$ cat config.mk
export PLATFORM = asap7
export DESIGN_NAME = mem_bus_interface
export DESIGN_NICKNAME = d
export VERILOG_FILES = /design/src/rtl/mem_bus_interface.sv
export SDC_FILE = /design/constraint.sdc
export NUM_CORES = 1
export LEC_CHECK = 0
export BUFFER_PORTS_ARGS = -buffer_cell BUFx2_ASAP7_75t_R
export CAP_MARGIN = 10
export CORE_MARGIN = 1.5
export CORE_UTILIZATION = 51
export CORNER = BC
export CTS_CLUSTER_SIZE = 20
export DETAILED_ROUTE_END_ITERATION = 16
export PLACE_DENSITY = 0.84
export SYNTH_ARGS = -nofsm -noshare
export SYNTH_HDL_FRONTEND = slang
export SYNTH_SLANG_ARGS = --single-unit
$ cat constraint.sdc
# times in ps, capacitances in fF
create_clock -name ph2 -period 160 [get_ports ph2]
set_input_delay 24 -clock ph2 [delete_from_list [all_inputs] [get_ports ph2]]
set_output_delay 24 -clock ph2 [all_outputs]
set_load 2 [all_outputs]
$ cat src/rtl/mem_bus_interface.sv
// Memory-side bus stage: latches the datapath's access request, runs a req/ack
// handshake with a wait-state timeout, and stalls the controller via cpu_ready.
module mem_bus_interface #(
  parameter int          TIMEOUT  = 16,
  parameter logic [7:0]  OPEN_BUS = 8'hFF
) (
  input  logic        ph2,
  input  logic        reset,
  input  logic        cpu_mem_en,
  input  logic        cpu_rw,
  input  logic [15:0] cpu_address,
  input  logic [7:0]  cpu_data_out,
  output logic [7:0]  cpu_data_in,
  output logic        cpu_ready,
  output logic        bus_req,
  output logic        bus_we,
  output logic [15:0] bus_addr,
  output logic [7:0]  bus_wdata,
  input  logic [7:0]  bus_rdata,
  input  logic        bus_ack,
  output logic        bus_err,
  input  logic        err_clear
);

  // Handshake: bus_req rises after the request edge and stays high, with
  // bus_addr/bus_we/bus_wdata frozen, until the edge that samples bus_ack=1
  // (or the timeout edge); the memory may complete on any ACCESS edge.
  localparam int CW = (TIMEOUT > 0) ? $clog2(TIMEOUT + 1) : 1;
  localparam logic [CW-1:0] CNT_LAST = (TIMEOUT > 0) ? CW'(TIMEOUT - 1) : '0;
  localparam logic [CW-1:0] CNT_MAX  = '1;

  typedef enum logic {IDLE, ACCESS} state_t;

  state_t        state, state_nx;
  logic [CW-1:0] cnt, cnt_nx;
  logic          start, ack_done, timeout_hit;

  always_comb begin
    state_nx    = state;
    cnt_nx      = cnt;
    start       = 1'b0;
    ack_done    = 1'b0;
    timeout_hit = 1'b0;
    case (state)
      IDLE: begin
        if (cpu_mem_en) begin
          start    = 1'b1;
          cnt_nx   = '0;
          state_nx = ACCESS;
        end
      end
      ACCESS: begin
        // Ack takes priority over a timeout landing on the same edge.
        if (bus_ack) begin
          ack_done = 1'b1;
          state_nx = IDLE;
        end else if (TIMEOUT != 0) begin
          if (cnt == CNT_LAST) begin
            timeout_hit = 1'b1;
            state_nx    = IDLE;
          end else if (cnt != CNT_MAX) begin
            cnt_nx = cnt + CW'(1);
          end
        end
      end
      default: state_nx = IDLE;
    endcase
  end

  always_ff @(posedge ph2 or posedge reset) begin
    if (reset) begin
      state       <= IDLE;
      cnt         <= '0;
      bus_req     <= 1'b0;
      bus_we      <= 1'b0;
      bus_addr    <= 16'h0000;
      bus_wdata   <= 8'h00;
      cpu_data_in <= 8'h00;
      bus_err     <= 1'b0;
    end else begin
      state <= state_nx;
      cnt   <= cnt_nx;
      if (start) begin
        bus_addr  <= cpu_address;
        bus_wdata <= cpu_data_out;
        bus_we    <= !cpu_rw;
        bus_req   <= 1'b1;
      end else if (ack_done || timeout_hit) begin
        bus_req <= 1'b0;
      end
      // Only reads update the data register; a dead read returns the open-bus value.
      if (ack_done && !bus_we) begin
        cpu_data_in <= bus_rdata;
      end else if (timeout_hit && !bus_we) begin
        cpu_data_in <= OPEN_BUS;
      end
      if (timeout_hit) begin
        bus_err <= 1'b1;
      end else if (err_clear) begin
        bus_err <= 1'b0;
      end
    end
  end

  assign cpu_ready = (state == IDLE);

endmodule

==> impl_results.md, run 1 <==
- Top cells by count, synth: 49 x INVx1, 41 x DFFASRHQNx1, 35 x OA21x2, 26 x OR2x2, 9 x AOI211x1
- Worst slew pin tran: 89.52 ps
- Worst hold path depth: 3
- Area of the multi-input gates: 10.00 um2
- Via-to-Cell Ratio: 5.705
- Synth unique cells: 22
- Final Util: 0.7069
- Root Driver: BUFx2
- CTS max path bufs: 2
- Clock power frac: 0.176
- Detail Route Antenna Nets: 0
- Adder-cell area share of the yosys netlist: 0
- Worst R2R Path Depth: 4
- Synth top area share: 0.5469
- RSZ-0062 raised after global routing: yes
- Sw frac: 0.3503
- Gpl congestion: 0.5181
- Vias in the first global route: 2081
- Post-Route WL: 610 um
- 1st-iter DRT viols: 53
- Worst EP arrival: 133 ps
- Internal power: 705.6 uW
- Htree depth: 2
- Synthesis-to-layout area growth: 35.15%
- Post-Syn Instances: 195
- Worst hold path type: in -> reg
- Post-DR wirelength/cell: 1.622 um
- CP Launch Type: flip-flop
- Ys flop type: DFFASRHQNx1
- Reg clk slew, reported paths: 30 ps
- Seq/Total Area, Yosys: 0.5469
- Fin. Hold Viols: 0
- Nets: 359
- Storage element area: 15.54 um2
- First-pass GRT wire length: 978 um
- CTS buffer count: 5
- Area leader, netlist: DFFASRHQNx1
- Max VDD drop: 7.172 mV
- Simple-Gate Fraction of Synth Area: 0.1442
- Synthesized flop and latch total: 41
- XOR/XNOR Fraction of Synth Area: 0
- Share of cells above drive strength 1: 0.5093
- Area of the mapped netlist: 28.42 um2
- Worst reg-to-reg setup slack: 4 ps
- Combinational share of power: 0.392
- Hold_sp: cpu_data_out[0]
- Row Count: 27
- Fin cells: 376
- Reg-to-Reg End: cnt[2]
- P_leak: 0.01794 uW
- CTS tree: done
- PortBufs: 73
- WS Path Type: reg -> out
- Sequential Power Share: 0.433
- Placed insts: 362
- Starting density of the core: 0.5231
- Gr ovfl total: 0
- # diodes: 0
- Net Sw Power: 380.5 uW
- Yosys warns: 1
- Compound-gate portion of the synthesized area: 0.2057
- Skew-Pair Late Insertion Delay: 40 ps
- Peak Freq: 6364 MHz
- Final setup viols: 0
- Slew headroom: 0.7203
- Total die area: 109.5 um2
- CTS sink cnt: 41
- Pin count of the biggest net entering global routing: 42
- Top cells by area, synth: DFFASRHQNx1 55%, OA21x2 13%, OR2x2 8.0%
- # DRC: 0
- Outcome: finished, final reports clean
- Tot GR Track Use: 0.06857
- Core area: 54.33 um2
- Mapped Avg Cell Area: 0.1457 um2
- Reg-to-Reg Start: state
- Worst Path Max Fanout: 4
- Drt pass-1 iters: 3
- Hold endpoint: bus_wdata[0]
- WP data required: 136 ps
- Async set or reset register ratio after synthesis: 1.000
- Die X: 10.46 um
- Top-Level Pins: 74
- Via Count: 2145
- Hold Slack: 4.965 ps
- Fin. max-slew vios: 0
- # fillers: 298
- Die H: 10.46 um
- CP Capture Type: primary output
- Most frequent cell after synthesis: INVx1
- Combinational family with the most area after synthesis: compound AO/OA/AOI/OAI gates
- Fin Clk Skew: 4.504 ps
- Power density over the cells: 28280 mW/mm2
- Tmin final: 157.1 ps
- Hpwl dp: 465 um
- Period utilisation layout: 0.9821
- Sum Neg Setup Slack: 0 ps
- Max Cap Viol: 0
## layer usage
metal  track usage  share of wire  wire length [um]
M7               0              0                 0
M6               0              0                 0
M5         0.03512          0.072                44
M4         0.02264          0.090                55
M3          0.1332           0.47               289
M2          0.1458           0.36               220
## power groups by stage
stage	combinational (uW)	clock, uW	sequential (uW)
2_1_floorplan	275	0	480
3_3_place_gp	410	0	478
3_5_place_dp	415	0	481
4_1_cts	424	193	470
5_1_grt	446	204	474
6_report	425	191	470
## layout make-up
cell class                 count  area share
tie                           41     0.04670
tap                           54     0.04100
timing repair buffer          88      0.1750
sequential                    41      0.4047
clock buffer                   6     0.01139
multi-input combinational     95      0.2604
inverter                      49     0.05619
clock inverter                 2    0.004556
## flip-flops by register name (all words and copies together), names as in the netlist
signal,cells
cpu_data_in,8
bus_req,1
cnt,5
bus_we,1
bus_addr,16
bus_err,1
bus_wdata,8
state,1
## cells in the final DEF (no fill, tap or decap), types with 2 or more instances in the layout
| cell type | synthesis | final |
|---|---|---|
| AND4x1 | 8 | 8 |
| BUFx6f | 1 | 2 |
| DFFASRHQNx1 | 41 | 41 |
| INVx1 | 49 | 48 |
| OR2x2 | 26 | 26 |
| AO21x1 | 2 | 2 |
| BUFx2 | 7 | 81 |
| NAND2x1 | 3 | 2 |
| NOR2x1 | 2 | 2 |
| TIEHIx1 | 1 | 41 |
| AOI211x1 | 9 | 9 |
| AND2x2 | 2 | 2 |
| OA21x2 | 35 | 35 |
| BUFx3 | 1 | 11 |
## what timing repair did
action	in CTS	in global routing
hold buffers	3	0
endpoints found under the hold margin	2	0
setup buffers	2	1
endpoints found under the setup margin	26	1
gates resized for setup	2	1
## through the flow
step / setup slack, ps / area (um2) / power (uW)
final: 2.871 / 38.40 / 1086
after global placement: 2.882 / 37.22 / 888.7
after CTS: 0.3235 / 38.26 / 1086
after detailed placement: -0.1437 / 37.22 / 895.5
after global routing: -1.274 / 38.40 / 1124
after floorplan: 5.348 / 30.22 / 755.5
## worst max-delay path by stage
stage,startpoint,endpoint,slack [ps],depth (start not counted)
floorplan,state,bus_wdata[4],5,4
global placement,state,bus_wdata[5],3,3
detailed placement,state,bus_addr[15],-0.1,3
CTS,state,cpu_ready,0.3,2
global route,state,cpu_ready,-1,2
finish,state,cpu_ready,3,2
## critical path: stages, from the launching register on
cell and delay, ps:
DFFASRHQNx1 57, BUFx3 23, BUFx6f 13
## cell families (layout without fill, tap and decap cells)
logic type,count (synthesis),count (layout)
flops,41,41
other cells,1,41
buf+inv,58,145
compound gates,50,50
simple gates,45,45
Power figures use the tool's default switching activity.
==> run 2, diff against run 1 <==
--- a/config.mk
+++ b/config.mk
@@ -12,7 +12,8 @@
 export CORNER = BC
 export CTS_CLUSTER_SIZE = 20
 export DETAILED_ROUTE_END_ITERATION = 16
-export PLACE_DENSITY = 0.84
+export PLACE_DENSITY_LB_ADDON = 0.05
+export SLEW_MARGIN = 20
 export SYNTH_ARGS = -nofsm -noshare
 export SYNTH_HDL_FRONTEND = slang
 export SYNTH_SLANG_ARGS = --single-unit
==> run 2 against run 1 <==
- first-iteration DRC count increased by 15%
- setup slack improved by 3.1 ps
- sequential power about the same
- non-clock buffer count increased by 1
- sequential share of layout area decreased by 0.56 points
- register-to-register slack improved by 2 ps
- clock power increased by 36%
- final cell count increased by 0.53%
- combinational power about the same
- critical endpoint is now bus_addr[6]
- largest power group unchanged
- highest routed layer unchanged
==> impl_results.md, run 2 (synthesis gave the netlist of run 1 again) <==
- Reg clk slew, reported paths: 28 ps (-2 ps)
- Power density over the cells: 29660 mW/mm2 (+4.9%)
- Storage element area: 15.54 um2 (unchanged)
- Fin. max-slew vios: 0 (unchanged)
- Nets: 361 (+0.56%)
- P_leak: 0.01850 uW (+3.1%)
- Starting density of the core: 0.5231 (unchanged)
- Core area: 54.33 um2 (unchanged)
- RSZ-0062 raised after global routing: no
- Skew-Pair Late Insertion Delay: 39 ps (about the same)
- CTS buffer count: 5 (unchanged)
- Vias in the first global route: 1988 (-4.5%)
- Via-to-Cell Ratio: 5.577 (-2.2%)
- Total die area: 109.5 um2 (unchanged)
- Detail Route Antenna Nets: 0 (unchanged)
- Final setup viols: 0 (unchanged)
- Peak Freq: 6494 MHz (+2.0%)
- CTS sink cnt: 41 (unchanged)
- Most common cell after layout, fill and taps aside: BUFx2
- Hpwl dp: 437.5 um (-5.9%)
- Post-DR wirelength/cell: 1.526 um (-5.9%)
- Die X: 10.46 um (unchanged)
- CP Launch Type: flip-flop
- # diodes: 0 (unchanged)
- PortBufs: 73 (unchanged)
- Slew headroom: 0.7112 (-0.009069)
- WS Path Type: reg -> reg
- Gr ovfl total: 0 (unchanged)
- Row Count: 27 (unchanged)
- Register with the most flip-flops: bus_addr
- Synthesis-to-layout area growth: 37.05%
- Worst hold path type: in -> reg
- # DRC: 0 (unchanged)
- Share of cells above drive strength 1: 0.5123 (+0.003029)
- CTS tree: done
- Worst EP arrival: 180 ps (+47 ps)
- Sum Neg Setup Slack: 0 ps (unchanged)
- Most frequent cells in the layout: 82 x BUFx2, 48 x INVx1, 41 x DFFASRHQNx1, 41 x TIEHIx1, 35 x OA21x2
- Max VDD drop: 6.432 mV (-10%)
- # fillers: 299 (+0.34%)
- Hold Slack: 5.668 ps (+0.7031 ps)
- Tmin final: 154.0 ps (-3.146 ps)
- Worst Path Max Fanout: 13 (+9)
- Area of the multi-input gates: 10.21 um2 (+2.0%)
- Post-Route WL: 577 um (-5.4%)
- First-pass GRT wire length: 926 um (-5.3%)
- Gpl congestion: 0.5157 (-0.46%)
- Drt pass-1 iters: 4 (+1)
- CTS max path bufs: 2 (unchanged)
- Tot GR Track Use: 0.06461 (-0.003960)
- Fin. Hold Viols: 0 (unchanged)
- Biggest regs: bus_addr: 16 flops, bus_wdata: 8 flops, cpu_data_in: 8 flops
- Pin count of the biggest net entering global routing: 42 (unchanged)
- Root Driver: BUFx2
- Htree depth: 2 (unchanged)
- Via Count: 2108 (-1.7%)
- Max Cap Viol: 0 (unchanged)
- Period utilisation layout: 0.9624 (-0.01966)
- Top-Level Pins: 74 (unchanged)
- Die H: 10.46 um (unchanged)
- Outcome: finished, final reports clean
- Worst slew pin tran: 92.42 ps (+2.902 ps)
- CP Capture Type: flip-flop
- 1st-iter DRT viols: 61 (+15%)
- Largest register FFs: 16 (unchanged)
- WP data required: 186 ps (+50 ps)
- Fin Clk Skew: 3.733 ps (-0.7706 ps)
run 2: cell types whose count changed in the layout (fill, tap and decap cells not counted):
cell / before / now
BUFx2: 81 / 82
AND2x2: 2 / 1
INVx3: 1 / 0
BUFx4f: 0 / 1
BUFx6f: 2 / 1
NAND2x2: 1 / 2
BUFx12: 0 / 2
AND2x4: 0 / 1
INVx5: 1 / 0
run 2: worst max-delay path: stages (launching register included):
cell and delay, ps:
DFFASRHQNx1 53, BUFx3 22, AND2x4 23, BUFx4f 21
OA21x2 18
run 2: layout make-up:
type                       instances  share of cell area
clock buffer                       8             0.02321
inverter                          49             0.05541
multi-input combinational         96              0.2621
sequential                        41              0.3991
tap                               54             0.04043
tie                               41             0.04605
timing repair buffer              89              0.1737
run 2: where the power goes:
part           switching [uW]  internal, uW
registers                38.8           429
logic                     209           219
clock network             125           135
total                     373           782
run 2: layer usage:
metal  track usage  up-vias  wire [um]  part of all wire
M1               -      825          -                 -
M3          0.1122      147        246              0.43
M2          0.1357     1096        215              0.37
M4         0.04673       40         81              0.14
M5         0.02681        0         34             0.059
M7               0        -          0                 0
M6               0        0          0                 0
run 2: worst paths after layout:
path	end	depth (start not counted)	start	slack (ps)
max in group asynchronous	cpu_data_in[4]	3	reset	126
worst max-delay path	bus_addr[6]	4	state	6
worst min-delay path	bus_addr[8]	3	cpu_address[8]	6
worst max register to register	bus_addr[6]	4	state	6
worst min register to register	bus_err	1	bus_err	40
min in group asynchronous	bus_addr[10]	3	reset	10
run 2: through the flow:
stage	instance area (um2)	utilization	setup WS [ps]	power (uW)	std cells
after detailed placement	37.16	0.6841	4.898	892.7	362
after CTS	38.48	0.7083	1.980	1152	375
after global routing	38.94	0.7169	1.419	1195	378
after floorplan	30.22	-	5.348	755.5	235
after global placement	37.16	0.6841	6.942	889.8	362
final	38.94	0.7169	6.017	1155	378
run 2: timing repair:
item / CTS / global route
setup endpoints to repair: 2 / 25
setup buffers: 2 / 2
hold endpoints to repair: 2 / 0
hold buffers: 3 / 0
gates cloned: 0 / 1
gates resized for setup: 1 / 4
pin swaps: 0 / 1
==> run 3, diff against run 2 <==
--- a/config.mk
+++ b/config.mk
@@ -13,6 +13,7 @@
 export CTS_CLUSTER_SIZE = 20
 export DETAILED_ROUTE_END_ITERATION = 16
 export PLACE_DENSITY_LB_ADDON = 0.05
+export SETUP_SLACK_MARGIN = 50.0
 export SLEW_MARGIN = 20
 export SYNTH_ARGS = -nofsm -noshare
 export SYNTH_HDL_FRONTEND = slang
==> run 3 against run 2 <==
- sequential share of layout area is 3.0 points lower
- via count grew 5.5%
- clock skew down 0.27 ps
- design area is 8.0% higher
- final cell count increased by 6.1%
- largest cell class unchanged
- largest power group is now combinational cells
==> impl_results.md, run 3 (synthesis gave the netlist of run 1 again) <==
- Core area: 54.33 um2 (unchanged)
- CP Launch Type: flip-flop
- Gpl congestion: 0.5620 (+9.0%)
- 1st-iter DRT viols: 40 (-34%)
- Worst EP arrival: 175 ps (-5 ps)
- Peak Freq: 6765 MHz (+4.2%)
- Via-to-Cell Ratio: 5.546 (-0.55%)
- Most common cell after layout, fill and taps aside: BUFx3
- Final setup viols: 0 (unchanged)
- CTS sink cnt: 41 (unchanged)
- Detail Route Antenna Nets: 0 (unchanged)
- Gr ovfl total: 0 (unchanged)
- CTS max path bufs: 2 (unchanged)
- # DRC: 0 (unchanged)
- Max incr delay on CP: 52 ps (about the same)
- Sum Neg Setup Slack: 0 ps (unchanged)
- Outcome: finished, final reports clean
- Starting density of the core: 0.5231 (unchanged)
- Fin. Hold Viols: 0 (unchanged)
- First-pass GRT wire length: 1.017 mm (+9.8%)
- Total die area: 109.5 um2 (unchanged)
- Root Driver: BUFx2
- Reg clk slew, reported paths: 27 ps (about the same)
- P_leak: 0.02241 uW (+21%)
- Worst Path Max Fanout: 14 (+1)
- Synthesis-to-layout area growth: 48.03%
- WP data required: 187 ps (about the same)
- Critical Path, Cell by Cell: BUFx3 > NAND2x2 > OR2x2 > OA21x2
- Hpwl dp: 451.2 um (+3.1%)
- CTS tree: done
- Total power: 1215 uW (+5.2%)
- Die X: 10.46 um (unchanged)
- PortBufs: 73 (unchanged)
- Most frequent cells in the layout: 63 x BUFx3, 47 x INVx1, 45 x BUFx2
- Fin. max-slew vios: 0 (unchanged)
- Register with the most flip-flops: bus_addr
- Slew headroom: 0.6986 (-0.01263)
- Vias in the first global route: 2126 (+6.9%)
- RSZ-0062 raised after global routing: yes
- Crit-path slowest cell: DFFASRHQNx1
- Pin count of the biggest net entering global routing: 42 (unchanged)
- # diodes: 0 (unchanged)
- Max Cap Viol: 0 (unchanged)
- CTS buffer count: 5 (unchanged)
- Fin Clk Skew: 3.459 ps (-0.2745 ps)
- Skew-Pair Late Insertion Delay: 39 ps (about the same)
- Power density over the cells: 28890 mW/mm2 (-2.6%)
- Die H: 10.46 um (unchanged)
- # fillers: 302 (+1.0%)
- CP Capture Type: flip-flop
- Max VDD drop: 5.570 mV (-13%)
- Period utilisation layout: 0.9239 (-0.03848)
- Largest register FFs: 16 (unchanged)
- WS Path Type: reg -> reg
- Htree depth: 2 (unchanged)
- Nets: 385 (+6.6%)
- Drt pass-1 iters: 4 (unchanged)
- Share of cells above drive strength 1: 0.5533 (+0.04097)
- Post-Route WL: 645 um (+12%)
- Worst hold path type: in -> reg
- Post-DR wirelength/cell: 1.608 um (+5.4%)
- Biggest regs: bus_addr: 16 flops, bus_wdata: 8 flops, cpu_data_in: 8 flops
- Tot GR Track Use: 0.07198 (+0.007372)
- Tmin final: 147.8 ps (-6.157 ps)
- Row Count: 27 (unchanged)
- Via Count: 2224 (+5.5%)
- Worst slew pin tran: 96.46 ps (+4.043 ps)
- Top-Level Pins: 74 (unchanged)
==> run 3: layout make-up <==
class	count	area, um2	share of cell area
clock inverter	1	0.07290	0.001733
inverter	49	2.172	0.05165
tap	54	1.575	0.03744
clock buffer	6	0.5978	0.01421
multi-input combinational	97	10.48	0.2492
timing repair buffer	112	9.827	0.2336
tie	41	1.793	0.04263
sequential	41	15.54	0.3695
==> run 3: metrics by stage <==
stage          hold slack, ps  instance area (um2)  instances  setup slack, ps    util
2_1_floorplan           18.11                30.66        235            11.77       -
3_3_place_gp            30.64                37.31        361            9.392  0.6868
3_5_place_dp            30.62                37.31        361            8.083  0.6868
4_1_cts                 5.342                41.09        394            12.49  0.7563
5_1_grt                 3.341                42.06        401            7.444  0.7743
6_report                6.102                42.06        401            12.17  0.7743
==> run 3: critical path, delay by kind of cell (launching register included) <==
family | cells | cell delay (ps)
and+or+nand+nor | 2 | 41
AOI/OAI and AO/OA | 1 | 15
buffers and inverters | 1 | 23
DFF | 1 | 52
==> run 3: worst paths after layout <==
kind	from	to	slack, ps	cells past startpoint
max	state	bus_addr[11]	12	4
max in group asynchronous	reset	cnt[1]	126	3
min in group asynchronous	reset	bus_addr[9]	7	3
min	cpu_address[2]	bus_addr[2]	6	3
min reg2reg	cpu_data_in[7]	cpu_data_in[7]	48	1
max reg2reg	state	bus_addr[11]	12	4
==> run 3: what timing repair did <==
action / CTS / global route
resized for setup: 44 / 8
cloned: 2 / 0
hold endpoints to repair: 2 / 0
endpoints found under the setup margin: 77 / 77
pin swaps: 7 / 2
setup buffers: 21 / 7
hold buffers: 3 / 0
==> run 3: metal layers <==
layer / share of wire / track usage / routed length, um
M6: 0 / 0 / 0
M7: 0 / 0 / 0
M2: 0.35 / 0.1446 / 228
M4: 0.11 / 0.03760 / 72
M3: 0.47 / 0.1385 / 304
M5: 0.060 / 0.03399 / 39
==> run 3: report_power, final <==
| part | internal (uW) | switching [uW] | total [uW] |
|---|---|---|---|
| Sequential | 429 | 33.7 | 463 |
| Clock | 88.1 | 122 | 211 |
| Combinational | 305 | 237 | 542 |
| Total | 822 | 393 | 1220 |
